--- src/rtl/gf_mul_seq_cxu.sv ---
// gf_mul_seq_cxu: multi-cycle, constant-time GF(2^8) unit for the AES path.
// Byte-lane multiply, exponentiation and inversion on one shared
// shift-and-add engine; latency depends only on function_id and parameters.
//
// Handshake: a command transfers on a rising edge where cmd_valid && cmd_ready
// (cmd_ready is high only in IDLE); a response transfers on a rising edge where
// rsp_valid && rsp_ready. rsp_valid and rsp_payload_outputs_0 hold steady until
// that edge, and no command is accepted on the response edge itself.
module gf_mul_seq_cxu #(
   parameter int         LANES          = 4,
   parameter int         BITS_PER_CYCLE = 1,
   parameter logic [8:0] RED_POLY       = 9'h11B
) (
   input  logic        clk,
   input  logic        reset,
   input  logic        cmd_valid,
   output logic        cmd_ready,
   input  logic [2:0]  cmd_payload_function_id,
   input  logic [31:0] cmd_payload_inputs_0,
   input  logic [31:0] cmd_payload_inputs_1,
   output logic        rsp_valid,
   input  logic        rsp_ready,
   output logic [31:0] rsp_payload_outputs_0
);

   localparam int          P         = 8 / BITS_PER_CYCLE;
   localparam logic [2:0]  CNT_LAST  = 3'(P - 1);
   localparam logic [31:0] LANE_MASK = (LANES >= 4) ? 32'hFFFF_FFFF :
                                       (LANES == 2) ? 32'h0000_FFFF : 32'h0000_00FF;

   typedef enum logic [2:0] {IDLE, MUL, POW_SQ, POW_MUL, DONE} state_t;

   // state is the observable FSM state for checkers
   state_t      state, state_n;
   logic        vec_q, vec_n;
   logic [31:0] a_q, a_n;          // latched operand A (pow base)
   logic [31:0] e_q, e_n;          // latched exponent bytes
   logic [31:0] mcand, mcand_n;    // multiplicand; doubles as pow accumulator
   logic [31:0] mplier, mplier_n;  // multiplier, consumed MSB first
   logic [31:0] prod, prod_n;      // running partial product
   logic [2:0]  cnt, cnt_n;        // digit counter within one pass
   logic [2:0]  bit_idx, bit_idx_n;// exponent bit being processed
   logic        rsp_valid_n;
   logic [31:0] rsp_data_n;

   logic [31:0] step_prod, step_mplier, acc_new, out_mask;

   function automatic logic [7:0] xtime(input logic [7:0] v);
      return {v[6:0], 1'b0} ^ (v[7] ? RED_POLY[7:0] : 8'h00);
   endfunction

   // One digit: BITS_PER_CYCLE Horner steps with reduction after each shift
   function automatic logic [7:0] digit_step(input logic [7:0] p, input logic [7:0] a,
                                             input logic [7:0] m);
      logic [7:0] r;
      r = p;
      for (int i = 0; i < BITS_PER_CYCLE; i++) begin
         r = xtime(r) ^ (m[7-i] ? a : 8'h00);
      end
      return r;
   endfunction

   assign cmd_ready = (state == IDLE);
   assign out_mask  = vec_q ? LANE_MASK : 32'h0000_00FF;

   // Per-lane datapath: next digit of each product and the pow select
   always_comb begin
      step_prod   = '0;
      step_mplier = '0;
      acc_new     = '0;
      for (int k = 0; k < 4; k++) begin
         step_prod[8*k +: 8]   = digit_step(prod[8*k +: 8], mcand[8*k +: 8], mplier[8*k +: 8]);
         step_mplier[8*k +: 8] = mplier[8*k +: 8] << BITS_PER_CYCLE;
         acc_new[8*k +: 8]     = e_q[8*k + int'(bit_idx)] ? step_prod[8*k +: 8]
                                                          : mcand[8*k +: 8];
      end
   end

   // FSM next-state and register next values
   always_comb begin
      state_n     = state;
      vec_n       = vec_q;
      a_n         = a_q;
      e_n         = e_q;
      mcand_n     = mcand;
      mplier_n    = mplier;
      prod_n      = prod;
      cnt_n       = cnt;
      bit_idx_n   = bit_idx;
      rsp_valid_n = rsp_valid;
      rsp_data_n  = rsp_payload_outputs_0;
      case (state)
         IDLE: begin
            if (cmd_valid) begin
               vec_n  = cmd_payload_function_id[0];
               cnt_n  = '0;
               prod_n = '0;
               case (cmd_payload_function_id)
                  3'd0, 3'd1: begin
                     mcand_n  = cmd_payload_inputs_0;
                     mplier_n = cmd_payload_inputs_1;
                     state_n  = MUL;
                  end
                  3'd2, 3'd3, 3'd4, 3'd5: begin
                     a_n       = cmd_payload_inputs_0;
                     e_n       = cmd_payload_function_id[2] ? 32'hFEFE_FEFE : cmd_payload_inputs_1;
                     mcand_n   = 32'h0101_0101;
                     mplier_n  = 32'h0101_0101;
                     bit_idx_n = 3'd7;
                     state_n   = POW_SQ;
                  end
                  default: begin
                     rsp_data_n = '0;
                     state_n    = DONE;
                  end
               endcase
            end
         end
         MUL: begin
            prod_n   = step_prod;
            mplier_n = step_mplier;
            cnt_n    = cnt + 3'd1;
            if (cnt == CNT_LAST) begin
               cnt_n       = '0;
               rsp_data_n  = step_prod & out_mask;
               rsp_valid_n = 1'b1;
               state_n     = DONE;
            end
         end
         POW_SQ: begin
            prod_n   = step_prod;
            mplier_n = step_mplier;
            cnt_n    = cnt + 3'd1;
            if (cnt == CNT_LAST) begin
               cnt_n    = '0;
               prod_n   = '0;
               mcand_n  = step_prod;
               mplier_n = a_q;
               state_n  = POW_MUL;
            end
         end
         POW_MUL: begin
            prod_n   = step_prod;
            mplier_n = step_mplier;
            cnt_n    = cnt + 3'd1;
            if (cnt == CNT_LAST) begin
               cnt_n    = '0;
               prod_n   = '0;
               mcand_n  = acc_new;
               mplier_n = acc_new;
               if (bit_idx == 3'd0) begin
                  rsp_data_n  = acc_new & out_mask;
                  rsp_valid_n = 1'b1;
                  state_n     = DONE;
               end else begin
                  bit_idx_n = bit_idx - 3'd1;
                  state_n   = POW_SQ;
               end
            end
         end
         DONE: begin
            // illegal functions arrive here with rsp_valid low; raise it one edge later
            if (!rsp_valid) begin
               rsp_valid_n = 1'b1;
            end else if (rsp_ready) begin
               rsp_valid_n = 1'b0;
               state_n     = IDLE;
            end
         end
         default: state_n = IDLE;
      endcase
   end

   // FSM state register
   always_ff @(posedge clk or negedge reset) begin
      if (!reset) state <= IDLE;
      else        state <= state_n;
   end

   // Datapath and response registers
   always_ff @(posedge clk or negedge reset) begin
      if (!reset) begin
         vec_q                 <= 1'b0;
         a_q                   <= '0;
         e_q                   <= '0;
         mcand                 <= '0;
         mplier                <= '0;
         prod                  <= '0;
         cnt                   <= '0;
         bit_idx               <= '0;
         rsp_valid             <= 1'b0;
         rsp_payload_outputs_0 <= '0;
      end else begin
         vec_q                 <= vec_n;
         a_q                   <= a_n;
         e_q                   <= e_n;
         mcand                 <= mcand_n;
         mplier                <= mplier_n;
         prod                  <= prod_n;
         cnt                   <= cnt_n;
         bit_idx               <= bit_idx_n;
         rsp_valid             <= rsp_valid_n;
         rsp_payload_outputs_0 <= rsp_data_n;
      end
   end

endmodule

--- config.mk ---
export PLATFORM = asap7
export DESIGN_NAME = gf_mul_seq_cxu
export DESIGN_NICKNAME = d
export VERILOG_FILES = /design/src/rtl/gf_mul_seq_cxu.sv
export SDC_FILE = /design/constraint.sdc
export NUM_CORES = 1
export LEC_CHECK = 0
export ABC_AREA = 0
export ABC_CLOCK_PERIOD_IN_PS = 450
export BUFFER_PORTS_ARGS = -buffer_cell BUFx2_ASAP7_75t_R
export CORE_UTILIZATION = 60
export CORNER = BC
export DETAILED_ROUTE_END_ITERATION = 10
export MAX_ROUTING_LAYER = M5
export PLACE_DENSITY = 0.87
export REMOVE_ABC_BUFFERS = 1
export SLEW_MARGIN = 20
export SYNTH_ARGS = -nofsm -noshare
export SYNTH_HDL_FRONTEND = slang
export SYNTH_SLANG_ARGS = --single-unit
--- constraint.sdc ---
# times in ps, capacitances in fF
create_clock -name clk -period 450 [get_ports clk]
set_input_delay 90 -clock clk [delete_from_list [all_inputs] [get_ports clk]]
set_output_delay 90 -clock clk [all_outputs]
set_load 5 [all_outputs]
--- asap7_excerpts/config.mk ---
# Excerpt of asap7/config.mk
# A value set with ?= is a default, which the design's own settings replace.
export DONT_USE_CELLS          = *x1p*_ASAP7* *xp*_ASAP7*
export DONT_USE_CELLS          += SDF* ICG*
export IO_PLACER_H             ?= M4
export IO_PLACER_V             ?= M5
export PLACE_DENSITY ?= 0.60
export MIN_ROUTING_LAYER       ?= M2
export MIN_CLK_ROUTING_LAYER   ?= M4
export MAX_ROUTING_LAYER       ?= M7
--- asap7_excerpts/tech.lef ---
# Excerpt of asap7/lef/asap7_tech_1x_201209.lef
LAYER M2
  TYPE ROUTING ;
  DIRECTION HORIZONTAL ;
  WIDTH 0.018 ;
  PITCH 0.045 0.036 ;
END M2
LAYER M3
  TYPE ROUTING ;
  DIRECTION VERTICAL ;
  PITCH 0.036 ;
  WIDTH 0.018 ;
END M3
LAYER M4
  TYPE ROUTING ;
  DIRECTION HORIZONTAL ;
  PITCH 0.048 ;
  WIDTH 0.024 ;
END M4
LAYER M5
  TYPE ROUTING ;
  DIRECTION VERTICAL ;
  PITCH 0.048 ;
  WIDTH 0.024 ;
END M5
LAYER M6
  TYPE ROUTING ;
  DIRECTION HORIZONTAL ;
  PITCH 0.064 ;
  WIDTH 0.032 ;
END M6
LAYER M7
  TYPE ROUTING ;
  DIRECTION VERTICAL ;
  PITCH 0.064 ;
  WIDTH 0.032 ;
  TYPE ROUTING ;
  DIRECTION VERTICAL ;
END M7
# Excerpt of asap7/lef/asap7sc7p5t_28_R_1x_220121a.lef
SITE asap7sc7p5t
  CLASS CORE ;
  SIZE 0.054 BY 0.270 ;
END asap7sc7p5t
--- asap7_excerpts/setRC.tcl ---
# Excerpt of asap7/setRC.tcl
# Resistance in kohm and capacitance in fF, per um of wire. Final timing uses extracted values instead.
set_layer_rc -layer M2 -resistance 4.62311E-02 -capacitance 1.84542E-01
set_layer_rc -layer M3 -resistance 3.63251E-02 -capacitance 1.53955E-01
set_layer_rc -layer M4 -resistance 2.03083E-02 -capacitance 1.89434E-01
set_layer_rc -layer M5 -resistance 1.93005E-02 -capacitance 1.71593E-01
set_layer_rc -layer M6 -resistance 1.18619E-02 -capacitance 1.76146E-01
set_layer_rc -layer M7 -resistance 1.25311E-02 -capacitance 1.47030E-01
set_wire_rc -signal -resistance 3.23151E-02 -capacitance 1.73323E-01
set_wire_rc -clock -resistance 5.13971E-02 -capacitance 1.44549E-01
--- asap7_excerpts/cells.lib ---
/* An excerpt, not the whole library; the values are those that the flow read. Cells: for some kinds
   of gate, the type with the most total area after synthesis (run 1). Some cells of the worst setup
   path after layout (run 1) are included. Some of that path's arcs have their delay table, in full.
   Where several tables fit an arc's edges, the slowest sets its delay; tables that set no delay on
   this path are left out. All files have the units and conditions of the first. Everything else is
   left out. */
/* asap7/lib/NLDM/asap7sc7p5t_AO_RVT_FF_nldm_211120.lib.gz */
library (asap7sc7p5t_AO_RVT_FF_nldm_211120) {
  delay_model : table_lookup;
  capacitive_load_unit (1,ff);
  leakage_power_unit : "1pW";
  time_unit : "1ps";
  voltage_unit : "1V";
  nom_temperature : 0;
  nom_voltage : 0.77;
  operating_conditions (PVT_0P77V_0C) {
    process : 1;
    temperature : 0;
    voltage : 0.77;
  }
  lu_table_template (delay_template_7x7_x1) {
    variable_1 : input_net_transition;
    variable_2 : total_output_net_capacitance;
  }
  cell (AO21x1_ASAP7_75t_R) {
    area : 0.08748;
    leakage_power () {
      value : 82.0151;
    }
    pin (Y) {
      direction : output;
      function : "(A1 * A2) + (B)";
      max_capacitance : 46.08;
    }
    pin (A1) {
      direction : input;
      capacitance : 0.620008;
      rise_capacitance : 0.620008;
      fall_capacitance : 0.611597;
    }
    pin (A2) {
      direction : input;
      capacitance : 0.634173;
      rise_capacitance : 0.634173;
      fall_capacitance : 0.634001;
    }
    pin (B) {
      direction : input;
      capacitance : 0.634463;
      rise_capacitance : 0.626818;
      fall_capacitance : 0.634463;
    }
  }
  cell (AO32x1_ASAP7_75t_R) {
    area : 0.11664;
    pin (Y) {
      direction : output;
      function : "(A1 * A2 * A3) + (B1 * B2)";
      max_capacitance : 46.08;
      timing () {
        related_pin : "A2";
        timing_sense : positive_unate;
        timing_type : combinational;
        when : "(A1 * A3 * !B1 * !B2)";
        cell_rise (delay_template_7x7_x1) {
          index_1 ("5, 10, 20, 40, 80, 160, 320");
          index_2 ("0.72, 1.44, 2.88, 5.76, 11.52, 23.04, 46.08");
          values ( \
            "16.8222, 19.3459, 23.7142, 31.6409, 46.882, 77.0978, 137.395", \
            "17.8329, 20.3579, 24.7239, 32.6523, 47.8959, 78.1151, 138.413", \
            "19.8181, 22.3486, 26.7208, 34.64, 49.8944, 80.1098, 140.404", \
            "22.7385, 25.3188, 29.7577, 37.7795, 53.0763, 83.2973, 143.608", \
            "26.8593, 29.4885, 33.9669, 42.0048, 57.391, 87.7325, 148.062", \
            "31.8453, 34.6522, 39.2447, 47.2546, 62.6536, 93.0044, 153.536", \
            "37.2865, 40.4176, 45.3549, 53.6382, 69.0748, 99.3713, 159.874" \
          );
        }
      }
    }
    pin (A1) {
      direction : input;
      capacitance : 0.555933;
      rise_capacitance : 0.551033;
      fall_capacitance : 0.555933;
    }
    pin (A2) {
      direction : input;
      capacitance : 0.469737;
      rise_capacitance : 0.469737;
      fall_capacitance : 0.466388;
    }
    pin (A3) {
      direction : input;
      capacitance : 0.517448;
      rise_capacitance : 0.517448;
      fall_capacitance : 0.513832;
    }
    pin (B1) {
      direction : input;
      capacitance : 0.485909;
      rise_capacitance : 0.485159;
      fall_capacitance : 0.485909;
    }
    pin (B2) {
      direction : input;
      capacitance : 0.443089;
      rise_capacitance : 0.443089;
      fall_capacitance : 0.437955;
    }
  }
}
/* asap7/lib/NLDM/asap7sc7p5t_INVBUF_RVT_FF_nldm_220122.lib.gz */
library (asap7sc7p5t_INVBUF_RVT_FF_nldm_211120) {
  lu_table_template (delay_template_7x7_x1) {
    variable_1 : input_net_transition;
    variable_2 : total_output_net_capacitance;
  }
  cell (BUFx6f_ASAP7_75t_R) {
    area : 0.1458;
    pin (Y) {
      direction : output;
      function : "A";
      max_capacitance : 184.32;
      timing () {
        related_pin : "A";
        timing_sense : positive_unate;
        timing_type : combinational;
        cell_rise (delay_template_7x7_x1) {
          index_1 ("5, 10, 20, 40, 80, 160, 320");
          index_2 ("2.88, 5.76, 11.52, 23.04, 46.08, 92.16, 184.32");
          values ( \
            "11.1796, 12.8783, 15.8158, 21.211, 31.6714, 52.4367, 93.878", \
            "12.7552, 14.4453, 17.3573, 22.7503, 33.1754, 54.0266, 95.4381", \
            "15.2904, 17.0001, 19.9247, 25.3504, 35.7968, 56.5456, 97.9057", \
            "18.7636, 20.5212, 23.5191, 28.9429, 39.4394, 60.216, 101.649", \
            "23.2679, 25.1298, 28.2278, 33.6601, 44.03, 64.9119, 106.453", \
            "28.7549, 30.8306, 34.1025, 39.6278, 50.11, 70.8639, 112.367", \
            "34.8474, 37.2272, 40.9109, 46.8083, 57.3144, 77.7961, 119.399" \
          );
        }
      }
    }
    pin (A) {
      direction : input;
      capacitance : 1.33316;
      rise_capacitance : 1.33316;
      fall_capacitance : 1.32962;
    }
  }
}
/* asap7/lib/NLDM/asap7sc7p5t_OA_RVT_FF_nldm_211120.lib.gz */
library (asap7sc7p5t_OA_RVT_FF_nldm_211120) {
  lu_table_template (delay_template_7x7_x1) {
    variable_1 : input_net_transition;
    variable_2 : total_output_net_capacitance;
  }
  cell (OA211x2_ASAP7_75t_R) {
    area : 0.11664;
    pin (Y) {
      direction : output;
      function : "(A1 * B * C) + (A2 * B * C)";
      max_capacitance : 92.16;
      timing () {
        related_pin : "A2";
        timing_sense : positive_unate;
        timing_type : combinational;
        cell_rise (delay_template_7x7_x1) {
          index_1 ("5, 10, 20, 40, 80, 160, 320");
          index_2 ("1.44, 2.88, 5.76, 11.52, 23.04, 46.08, 92.16");
          values ( \
            "18.9111, 21.8162, 26.5838, 34.8816, 50.3888, 80.7696, 141.318", \
            "20.1129, 22.9737, 27.7527, 36.0549, 51.5741, 81.9599, 142.505", \
            "22.9453, 25.7867, 30.5321, 38.8452, 54.363, 84.7548, 145.299", \
            "27.1119, 30.025, 34.8583, 43.2293, 58.7488, 89.155, 149.69", \
            "32.6219, 35.5712, 40.3539, 48.7718, 64.4179, 94.6897, 155.235", \
            "39.4536, 42.5448, 47.4759, 55.8553, 71.3019, 101.83, 162.8", \
            "46.9793, 50.5688, 55.9108, 64.4178, 79.9868, 110.3, 170.976" \
          );
        }
      }
    }
    pin (A1) {
      direction : input;
      capacitance : 0.541166;
      rise_capacitance : 0.536639;
      fall_capacitance : 0.541166;
    }
    pin (A2) {
      direction : input;
      capacitance : 0.570419;
      rise_capacitance : 0.570067;
      fall_capacitance : 0.570419;
    }
    pin (B) {
      direction : input;
      capacitance : 0.437017;
      rise_capacitance : 0.437017;
      fall_capacitance : 0.430291;
    }
    pin (C) {
      direction : input;
      capacitance : 0.447261;
      rise_capacitance : 0.447261;
      fall_capacitance : 0.439142;
    }
  }
}
/* asap7/lib/NLDM/asap7sc7p5t_SIMPLE_RVT_FF_nldm_211120.lib.gz */
library (asap7sc7p5t_SIMPLE_RVT_FF_nldm_250407) {
  cell (NAND2x1_ASAP7_75t_R) {
    area : 0.08748;
    cell_leakage_power : 73.0228;
    leakage_power () {
      value : 73.0228;
    }
    pin (Y) {
      direction : output;
      function : "(!A) + (!B)";
      max_capacitance : 46.08;
    }
    pin (A) {
      direction : input;
      capacitance : 1.07898;
      rise_capacitance : 1.07898;
      fall_capacitance : 1.04531;
    }
    pin (B) {
      direction : input;
      capacitance : 1.08055;
      rise_capacitance : 1.07894;
      fall_capacitance : 1.08055;
    }
  }
}
/* asap7/lib/NLDM/asap7sc7p5t_SEQ_RVT_FF_nldm_220123.lib */
library (asap7sc7p5t_SEQ_RVT_FF_nldm_220123) {
  cell (DFFASRHQNx1_ASAP7_75t_R) {
    area : 0.37908;
    leakage_power () {
      value : 190.671;
    }
    pin (QN) {
      direction : output;
      function : "IQN";
      max_capacitance : 46.08;
    }
    pin (CLK) {
      direction : input;
      capacitance : 0.503152;
      rise_capacitance : 0.503152;
      fall_capacitance : 0.502958;
    }
    pin (D) {
      direction : input;
      capacitance : 0.623429;
      rise_capacitance : 0.623429;
      fall_capacitance : 0.620511;
    }
    pin (RESETN) {
      direction : input;
      capacitance : 0.802909;
      rise_capacitance : 0.802909;
      fall_capacitance : 0.800303;
    }
    pin (SETN) {
      direction : input;
      capacitance : 1.16446;
      rise_capacitance : 1.16211;
      fall_capacitance : 1.16446;
    }
    ff (IQN,IQNN) {
      clear : "!SETN";
      clocked_on : "CLK";
      next_state : "!D";
      preset : "!RESETN";
    }
  }
}
Use of the excerpt's cells after synthesis (run 1)
{"lib_cell": "DFFASRHQNx1", "n": 203, "area_um2": 76.953}
{"lib_cell": "NAND2x1", "n": 134, "area_um2": 11.722}
{"lib_cell": "AO21x1", "n": 121, "area_um2": 10.585}
{"lib_cell": "OA211x2", "n": 51, "area_um2": 5.949}
{"lib_cell": "AO32x1", "n": 31, "area_um2": 3.616}
{"lib_cell": "BUFx6f", "n": 7, "area_um2": 1.021}
{"lib_cell": "other types (36)", "n": 739, "area_um2": 70.057}
{"lib_cell": "all cells", "n": 1286, "area_um2": 179.903}

Worst setup path after layout (run 1), arc by arc
With extracted wires. A load is pins plus wire; the timer also models wire resistance, so a delay can differ from the table's value at that load.
{"block": "layout_launch", "kind": "reg-to-reg", "launch_clk_at_ps": 71.8}
{"lib_cell": "DFFASRHQNx1", "arc": "CLK to QN", "edges": "rise to rise", "input_wire_delay_ps": 0.0, "input_transition_ps": 11.5, "load_cap_fF": 18.57, "cell_delay_ps": 92.0, "t_out_ps": 163.8}
{"lib_cell": "AND3x1", "arc": "C to Y", "edges": "rise to rise", "input_wire_delay_ps": 2.2, "input_transition_ps": 122.8, "load_cap_fF": 2.05, "cell_delay_ps": 30.1, "t_out_ps": 196.0}
{"lib_cell": "OA211x2", "arc": "A2 to Y", "edges": "rise to rise", "input_wire_delay_ps": 0.2, "input_transition_ps": 18.6, "load_cap_fF": 9.15, "cell_delay_ps": 33.9, "t_out_ps": 230.2}
{"lib_cell": "AND3x1", "arc": "C to Y", "edges": "rise to rise", "input_wire_delay_ps": 1.9, "input_transition_ps": 36.2, "load_cap_fF": 21.11, "cell_delay_ps": 71.6, "t_out_ps": 303.7}
{"lib_cell": "BUFx6f", "arc": "A to Y", "edges": "rise to rise", "input_wire_delay_ps": 2.7, "input_transition_ps": 138.6, "load_cap_fF": 18.32, "cell_delay_ps": 34.0, "t_out_ps": 340.4}
{"lib_cell": "AO32x1", "arc": "A2 to Y", "edges": "rise to rise", "input_wire_delay_ps": 6.1, "input_transition_ps": 31.6, "load_cap_fF": 0.66, "cell_delay_ps": 21.3, "t_out_ps": 367.8}
{"lib_cell": "AO21x1", "arc": "B to Y", "edges": "rise to rise", "input_wire_delay_ps": 0.0, "input_transition_ps": 13.7, "load_cap_fF": 0.87, "cell_delay_ps": 13.0, "t_out_ps": 380.9}
{"block": "layout_path_end", "arrival_time_ps": 380.9, "t_required_ps": 506.6, "path_slack_ps": 125.6}

==> metrics, run 1 <==
Seq/Total Area, Yosys=between 40% and 50%; final worst path period need=roughly 320 ps; via count=between 10000 and 15000; Synth area leader=DFFASRHQNx1; gp weighted congestion=~0.67; fillcell total=between 1500 and 2000; FF-to-FF End=rsp_payload_outputs_0[25]; area of the multi-input gates=89.0 um2; crit path from=bit_idx[1]; crit end category=flop; part of the cycle the worst path needs=between 70 and 80%; Worst Tran Pin Value=roughly 240 ps; synthesized-area fraction occupied by and/or/nand/nor cells=about a fifth; setup violators final=0; full die area=~370 um2; count leader, synth=DFFASRHQNx1; Sink Count=203; commonest cells in the netlist=DFFASRHQNx1, NAND2x1, INVx1; setup TNS=0 ps; DRT M2 WL=1390 um; #FFs+latches synth=203; router iterations before antenna repair=4; Total GRT Usage=between 10% and 20%; largest family of logic cells by synthesized area=compound AO/OA/AOI/OAI gates; max-slew violations=0; Syn Inst Count=1286; H-tree depth=1; Die X-Extent=between 15 and 20 um; top post-synthesis cells by area=DFFASRHQNx1, NAND2x1, AO21x1; DP Worst Slack=roughly 110 ps; num rows=between 60 and 70; drt drc=0; area grow syn2layout=11.1%; PwrDens=roughly 19000 nW/um2; share of layout cells above drive strength 1=25.7%; CTS tree=done; Clk Latency, worst-skew pair=around 73 ps; final wirelength=~4300 um; post-synthesis cell type count=42; final hold vios=0; clock buffer depth=3; Startpoint Class=flop; core area=around 290 um2; starting density of the core=61.2%; unrepaired setup endpoints after global routing=no; first-pass GRT wire length=6590 um; Mapped Area=180 um2; Hold Path Class=input pin to async pin; Top Metal Used=M5; CP Capture Point=rsp_payload_outputs_0[25]; clock transition at the registers of the reported paths=13 ps; IO Pins=about 110; largest net degree at the start of global routing=between 90 and 100; Top FF cell, synth=DFFASRHQNx1; Lkg Pwr=roughly 100 nW; diode count=0; DR WL M3=~2100 um; Max FO, Critical Path=25; fin nets=1609; Avg WL per Cell=between 2 and 3 um; Async SR Flop Fraction=between 90% and 100%; Compound-Gate Fraction of Synth Area=between 20% and 30%; R2R Path Start=bit_idx[1]; post-synthesis adder-cell area fraction=0%; Routed M4 length=approximately 680 um; Clock Skew=roughly 5.2 ps; register area=around 77 um2; fmax=between 3 and 4 GHz; final setup margin=~130 ps; Arr. time, crit path=about 380 ps; relative slew slack=a little over a quarter; Port Buffer Count=around 100; r2r setup slk=around 130 ps; share of the synthesized area in the top cell type=a little over two fifths; Resized Gates After CTS=0; xor/xnor share of the synthesized area=under 10%; WP data required=just over 500 ps; hpwl dp=around 2800 um; total grt overflow=0; synth warn=1; status=finished, final reports clean; setup bufs post-CTS=0; First DRT Iteration DRCs=about 540; max cap viols=0; vias in the first global route=around 12000; Die Ht=about 19 um; CTS Buf Count=25; R2R cell count=6; clock root buffer=BUFx4; worst-case vdd ir drop=between 7 and 8 mV; antenna-violating nets left=0; Critical Setup Path Class=flop to flop; hold_buf cts=0; Avg Synthesized Cell Area=~0.14 um2; DR vias/cell=around 8.2
[final cells by class]
type	instances	share of cell area, %
clock buffer	39	3.05
clock inverter	2	0.0730
timing repair buffer	121	4.73
sequential	203	38.5
multi-input combinational	856	44.5
tie	203	4.44
inverter	128	2.82
tap	126	1.84
[kinds of logic after synthesis]
kind of cell,count (synthesis)
XOR/XNOR,45
other,1
AO/OA/AOI/OAI,420
buffers and inverters,226
flip-flops,203
AND/OR/NAND/NOR,391
[metrics by stage]
step	cell area, um2	power (mW)	hold WS [ps]	utilization [%]	cells
4_1_cts	200	3.85	27.3	68.0	1678
5_1_grt	200	3.98	22.4	68.0	1678
3_5_place_dp	194	3.27	39.4	65.9	1637
3_3_place_gp	194	3.23	39.1	65.9	1637
6_report	200	3.88	25.2	68.0	1678
2_1_floorplan	180	3.00	38.2	-	1390
[state kept, by name, indices dropped and copies added, names as in the netlist, 3 cells and up]
| name | flops |
|---|---|
| a_q | 32 |
| e_q | 32 |
| mcand | 32 |
| mplier | 32 |
| prod | 32 |
| rsp_payload_outputs_0 | 32 |
| bit_idx | 3 |
| cnt | 3 |
| state | 3 |
[per-layer routing]
layer	track usage, %	vias to the layer above
M7	-	-
M4	3.25	133
M2	33.6	7514
M6	-	0
M5	2.09	0
M1	-	4771
M3	29.1	1371
[layout by cell type (no fill, tap or decap), drive strengths merged, types with 9 or more instances in the layout]
cell       count
OAI21         44
OA21          76
AO32          31
NAND2        135
INV          130
AND3          56
OR3           58
AO221         32
OR4           21
XNOR2         44
NOR2          89
OA211         51
AND2          22
DFFASRHQN    203
TIEHI        203
AO21         121
AO22          36
BUF          160
AOI21          9
[worst min-delay path by stage]
stage / start / end / cells past startpoint
finish: reset / prod[28] / 1
detailed placement: e_q[16] / e_q[16] / 1
CTS: cmd_payload_function_id[0] / vec_q / 2
global placement: e_q[24] / e_q[24] / 1
floorplan: e_q[0] / e_q[0] / 1
global route: reset / prod[28] / 1
[where the power goes]
group	total, mW	leakage (nW)	internal [mW]	switching (mW)
logic	2.08	75.1	1.07	1.01
clock network	0.589	5.26	0.342	0.247
registers	1.21	23.1	0.939	0.271
[critical path: stages (launching register included)]
cell and delay (ps):
DFFASRHQNx1 92, AND3x1 30, OA211x2 34, AND3x1 72, BUFx6f 34, AO32x1 21, AO21x1 13
(Power assumes the default switching activity.)
==> run 2, diff against run 1 <==
--- a/config.mk
+++ b/config.mk
@@ -6,13 +6,13 @@
 export NUM_CORES = 1
 export LEC_CHECK = 0
 export ABC_AREA = 0
-export ABC_CLOCK_PERIOD_IN_PS = 450
+export ABC_CLOCK_PERIOD_IN_PS = 290
 export BUFFER_PORTS_ARGS = -buffer_cell BUFx2_ASAP7_75t_R
-export CORE_UTILIZATION = 60
+export CORE_UTILIZATION = 55
 export CORNER = BC
 export DETAILED_ROUTE_END_ITERATION = 10
 export MAX_ROUTING_LAYER = M5
-export PLACE_DENSITY = 0.87
+export PLACE_DENSITY = 0.85
 export REMOVE_ABC_BUFFERS = 1
 export SLEW_MARGIN = 20
 export SYNTH_ARGS = -nofsm -noshare
==> constraint.sdc (replaced) <==
# times in ps, capacitances in fF
create_clock -name clk -period 290 [get_ports clk]
set_input_delay 58 -clock clk [delete_from_list [all_inputs] [get_ports clk]]
set_output_delay 58 -clock clk [all_outputs]
set_load 5 [all_outputs]
==> metrics, run 2 (synthesized netlist as in run 1, its figures left out) <==
IO Pins=105 (unchanged); Placed Instances=1669 (was 1637); clock transition at the registers of the reported paths=11 ps (was 13 ps); R2R Path Start=bit_idx[1] (unchanged); total grt overflow=0 (unchanged); H-tree depth=1 (unchanged); Total GRT Usage=16.9% (was 18.2%); setup bufs post-CTS=0 (unchanged); Finished Layout Cells=1729 (was 1678); area grow syn2layout=13.7% (was 11.1%); Clock Skew=5.27 ps (was 5.23 ps); clock buffer depth=3 (unchanged); Port Buffer Count=104 (unchanged); Hold Path Origin=cmd_payload_inputs_0[24]; fillcell total=1676 (was 1510); router iterations before antenna repair=4 (unchanged); full die area=403 um2 (was 373 um2); First DRT Iteration DRCs=423 (was 541); final worst path period need=279 ps (was 324 ps); hold path depth=2; Critical Setup Path Class=flop to flop (unchanged); Hold Path Class=input pin to flop (was input pin to async pin); diode count=0 (unchanged); final instance area=205 um2 (was 200 um2); Cell Area, Placed=197 um2 (was 194 um2); DR vias/cell=7.98 (was 8.22); largest net degree at the start of global routing=52 (was 96); DRT M2 WL=1350 um (was 1390 um); commonest cells after routing, fill and taps aside=DFFASRHQNx1, TIEHIx1, NAND2x1 (unchanged); Lkg Pwr=108 nW (was 103 nW); vias in the first global route=12400 (was 12300); antenna-violating nets left=0 (unchanged); Hold Path End=a_q[24]; CTS tree=done (unchanged); first-pass GRT wire length=6740 um (was 6590 um); fmax=3.59 GHz (was 3.08 GHz); Avg WL per Cell=2.55 um (was 2.58 um); core area=321 um2 (was 294 um2); total power=6.11 mW (was 3.88 mW); max cap viols=0 (unchanged); R2R cell count=7 (was 6); Max FO, Critical Path=48 (was 25); area of the multi-input gates=89.0 um2 (unchanged); Resized Gates After CTS=0 (unchanged); share of layout cells above drive strength 1=27.8% (was 25.7%); register area=77.0 um2 (unchanged); worst-case vdd ir drop=8.29 mV (was 7.36 mV); status=finished, final reports clean (unchanged); Die X-Extent=20.1 um (was 19.3 um); Routed M4 length=729 um (was 679 um); CTS Buf Count=25 (unchanged); DR WL M3=2210 um (was 2150 um); drt drc=0 (unchanged); hpwl dp=2980 um (was 2780 um); fin nets=1654 (was 1609); Startpoint Class=flop (unchanged); Arr. time, crit path=337 ps (was 381 ps); max-slew violations=0 (unchanged); setup violators final=0 (unchanged); via count=13800 (about the same); PwrDens=29900 nW/um2 (was 19400 nW/um2); relative slew slack=53.8% (was 26.2%); Sink Count=203 (unchanged); hold_buf cts=15 (was 0); Die Ht=20.1 um (was 19.3 um); WHS=2.63 ps (was 25.2 ps); crit end category=flop (unchanged); clock root buffer=BUFx4 (unchanged); Clk Latency, worst-skew pair=73 ps (about the same); unrepaired setup endpoints after global routing=no (unchanged); Worst Tran Pin Value=148 ps (was 236 ps); FF-to-FF End=rsp_payload_outputs_0[25] (unchanged); r2r setup slk=11 ps (was 126 ps); part of the cycle the worst path needs=96.0% (was 72.1%); starting density of the core=56.0% (was 61.2%); num rows=66 (was 63); final hold vios=0 (unchanged); final wirelength=4400 um (was 4330 um); WP data required=348 ps (was 507 ps); gp weighted congestion=0.685 (was 0.675)
==> run 2: how the worst max path moves through the flow <==
stage	end	slack [ps]	from
2_1_floorplan	e_q[10]	-92	state[2]
3_3_place_gp	mplier[8]	42	state[0]
3_5_place_dp	rsp_payload_outputs_0[28]	39	bit_idx[1]
4_1_cts	cmd_ready	13	state[1]
5_1_grt	cmd_ready	8	state[1]
6_report	rsp_payload_outputs_0[25]	11	bit_idx[1]
==> run 2: area by class of cell <==
type | instances | area share [%]
multi-input cells | 856 | 43.5
clock buffers | 41 | 3.18
flip-flops and latches | 203 | 37.6
repair buffers | 166 | 6.69
inverters | 128 | 2.76
tie cells | 203 | 4.34
well taps | 132 | 1.88
==> run 2: critical path, cell delays in order (launching register included) <==
cell and delay, ps:
DFFASRHQNx1 59, BUFx6f 23, AND3x1 23, OA211x2 34
AND3x1 23, BUFx6f 17, AO32x1 30, AO21x1 13
==> run 2: per-stage QoR <==
step	utilization (%)	setup slack, ps	setup TNS [ps]
after floorplan	-	-91.5	-8082
after global placement	61.2	41.8	0
after detailed placement	61.2	38.7	0
after CTS	63.5	13.3	0
after global routing	63.6	7.75	0
final	63.6	11.5	0
==> run 2: where the power goes <==
group	leakage [nW]	switching (mW)	total (mW)	internal (mW)
registers	23.1	0.388	1.84	1.46
clock network	5.54	0.382	0.947	0.565
logic	79.3	1.62	3.32	1.69
total	108	2.39	6.11	3.71
==> run 2: per-layer routing <==
layer,GRT usage [%],part of all wire (%)
M4,2.68,17
M5,2.19,2.5
M7,-,0
M3,27.2,50
M6,-,0
M2,31.0,31
==> run 3, diff against run 2 <==
--- a/config.mk
+++ b/config.mk
@@ -11,6 +11,7 @@
 export CORE_UTILIZATION = 55
 export CORNER = BC
 export DETAILED_ROUTE_END_ITERATION = 10
+export HOLD_SLACK_MARGIN = 12.0
 export MAX_ROUTING_LAYER = M5
 export PLACE_DENSITY = 0.85
 export REMOVE_ABC_BUFFERS = 1
==> metrics, run 3 (synthesized netlist as in run 1, its figures left out) <==
total grt overflow=0 (unchanged); fmax=3.59 GHz (about the same); Hold Path Class=input pin to flop (unchanged); r2r setup slk=23 ps (was 11 ps); antenna-violating nets left=0 (unchanged); max cap viols=0 (unchanged); relative slew slack=53.7% (was 53.8%); clock root buffer=BUFx4 (unchanged); WHS=15.2 ps (was 2.63 ps); crit path from=state[1] (was bit_idx[1]); Lkg Pwr=110 nW (was 108 nW); CTS tree=done (unchanged); Pint=3.72 mW (was 3.71 mW); Avg WL per Cell=2.50 um (was 2.55 um); final hold vios=0 (unchanged); Startpoint Class=flop (unchanged); setup violators final=0 (unchanged); part of the cycle the worst path needs=95.9% (was 96.0%); H-tree depth=1 (unchanged); clock buffer depth=3 (unchanged); PwrDens=29500 nW/um2 (was 29900 nW/um2); hpwl dp=2980 um (unchanged); fin nets=1693 (was 1654); CP Capture Point=cmd_ready (was rsp_payload_outputs_0[25]); max-slew violations=0 (unchanged); switching power=2.39 mW (about the same); Critical Setup Path Class=flop to output pin (was flop to flop); largest net degree at the start of global routing=52 (unchanged); Max FO, Critical Path=6 (was 48); fillcell total=1681 (was 1676); Sink Count=203 (unchanged); status=finished, final reports clean (unchanged); commonest cells after routing, fill and taps aside=DFFASRHQNx1, TIEHIx1, BUFx2 (was DFFASRHQNx1, TIEHIx1, NAND2x1); final wirelength=4420 um (was 4400 um); WP data required=232 ps (was 348 ps); worst-case vdd ir drop=8.28 mV (was 8.29 mV); Clock Skew=5.36 ps (was 5.27 ps); core area=321 um2 (unchanged); via count=14100 (was 13800); final worst path period need=278 ps (was 279 ps); crit end category=output pin (was flop); First DRT Iteration DRCs=446 (was 423); Port Buffer Count=104 (unchanged); Logic pwr share=54.4% (was 54.3%); starting density of the core=56.0% (unchanged); Die Ht=20.1 um (unchanged); Clk Latency, worst-skew pair=73 ps (about the same); total power=6.11 mW (about the same); Final Util=64.5% (was 63.6%); CTS Buf Count=25 (unchanged); Finished Layout Cells=1768 (was 1729); R2R Path Start=bit_idx[1] (unchanged); sw frac=39.1% (was 39.2%); sequential power share=30.2% (about the same); Die X-Extent=20.1 um (unchanged); Total GRT Usage=17.0% (was 16.9%); area grow syn2layout=15.3% (was 13.7%); drt drc=0 (unchanged); Arr. time, crit path=220 ps (was 337 ps); first-pass GRT wire length=6780 um (was 6740 um); Clock power frac=15.5% (about the same); R2R cell count=7 (unchanged); FF-to-FF End=rsp_payload_outputs_0[22] (was rsp_payload_outputs_0[25]); Worst Tran Pin Value=148 ps (about the same); gp weighted congestion=0.685 (unchanged); IO Pins=105 (unchanged); clock transition at the registers of the reported paths=12 ps (was 11 ps); DR vias/cell=7.95 (was 7.98); diode count=0 (unchanged); Placed Instances=1669 (unchanged); num rows=66 (unchanged); router iterations before antenna repair=4 (unchanged); share of layout cells above drive strength 1=29.5% (was 27.8%); unrepaired setup endpoints after global routing=no (unchanged); vias in the first global route=12600 (was 12400); full die area=403 um2 (unchanged)
[run 3: routing by layer]
metal,vias up,wire [um],global-route usage [%]
M7,-,0,-
M6,0,0,-
M4,132,728,2.70
M2,7640,1360,31.1
M3,1341,2220,27.5
M1,4939,-,-
M5,0,108,2.14
[run 3: what timing repair did]
| item | CTS | global route |
|---|---|---|
| setup endpoints to repair | 0 | 0 |
| gates resized for setup | 0 | 0 |
| hold buffers | 54 | 4 |
| hold endpoints to repair | 79 | 5 |
| setup buffers | 0 | 0 |
[run 3: worst max-delay path, cell delays in order, from the launching register on]
cell	delay, ps
DFFASRHQNx1	59
BUFx3	25
AND3x1	36
BUFx2	27
[run 3: cell type report]
type / count / area [um2] / share of cell area [%]
Clock buffer: 41 / 6.50 / 3.14
Inverter: 128 / 5.64 / 2.72
Multi-Input combinational cell: 856 / 89.0 / 42.9
Sequential cell: 203 / 77.0 / 37.1
Tap cell: 132 / 3.85 / 1.86
Tie cell: 203 / 8.88 / 4.28
Timing Repair Buffer: 205 / 16.5 / 7.97
[run 3: worst min path at each step]
stage / to / from / cells after the start / slack (ps)
3_5_place_dp: e_q[24] / e_q[24] / 1 / 39
5_1_grt: a_q[23] / cmd_payload_inputs_0[23] / 3 / 12
3_3_place_gp: e_q[0] / e_q[0] / 1 / 39
4_1_cts: a_q[0] / cmd_payload_inputs_0[0] / 3 / 12
6_report: a_q[23] / cmd_payload_inputs_0[23] / 3 / 15
2_1_floorplan: e_q[0] / e_q[0] / 1 / 38
[run 3: per-stage QoR]
stage          cell area [um2]  setup WS (ps)  setup TNS, ps
3_5_place_dp               197           38.7              0
6_report                   207           11.8              0
3_3_place_gp               197           41.8              0
5_1_grt                    207           7.75              0
4_1_cts                    207           13.3              0
2_1_floorplan              180          -91.5          -8082
[run 3: power groups by stage]
stage	clock network (mW)	logic, mW	registers, mW
after detailed placement	0	3.26	1.85
after floorplan	0	2.81	1.84
after CTS	0.944	3.29	1.84
after global placement	0	3.21	1.85
final	0.947	3.32	1.84
after global routing	0.980	3.43	1.86
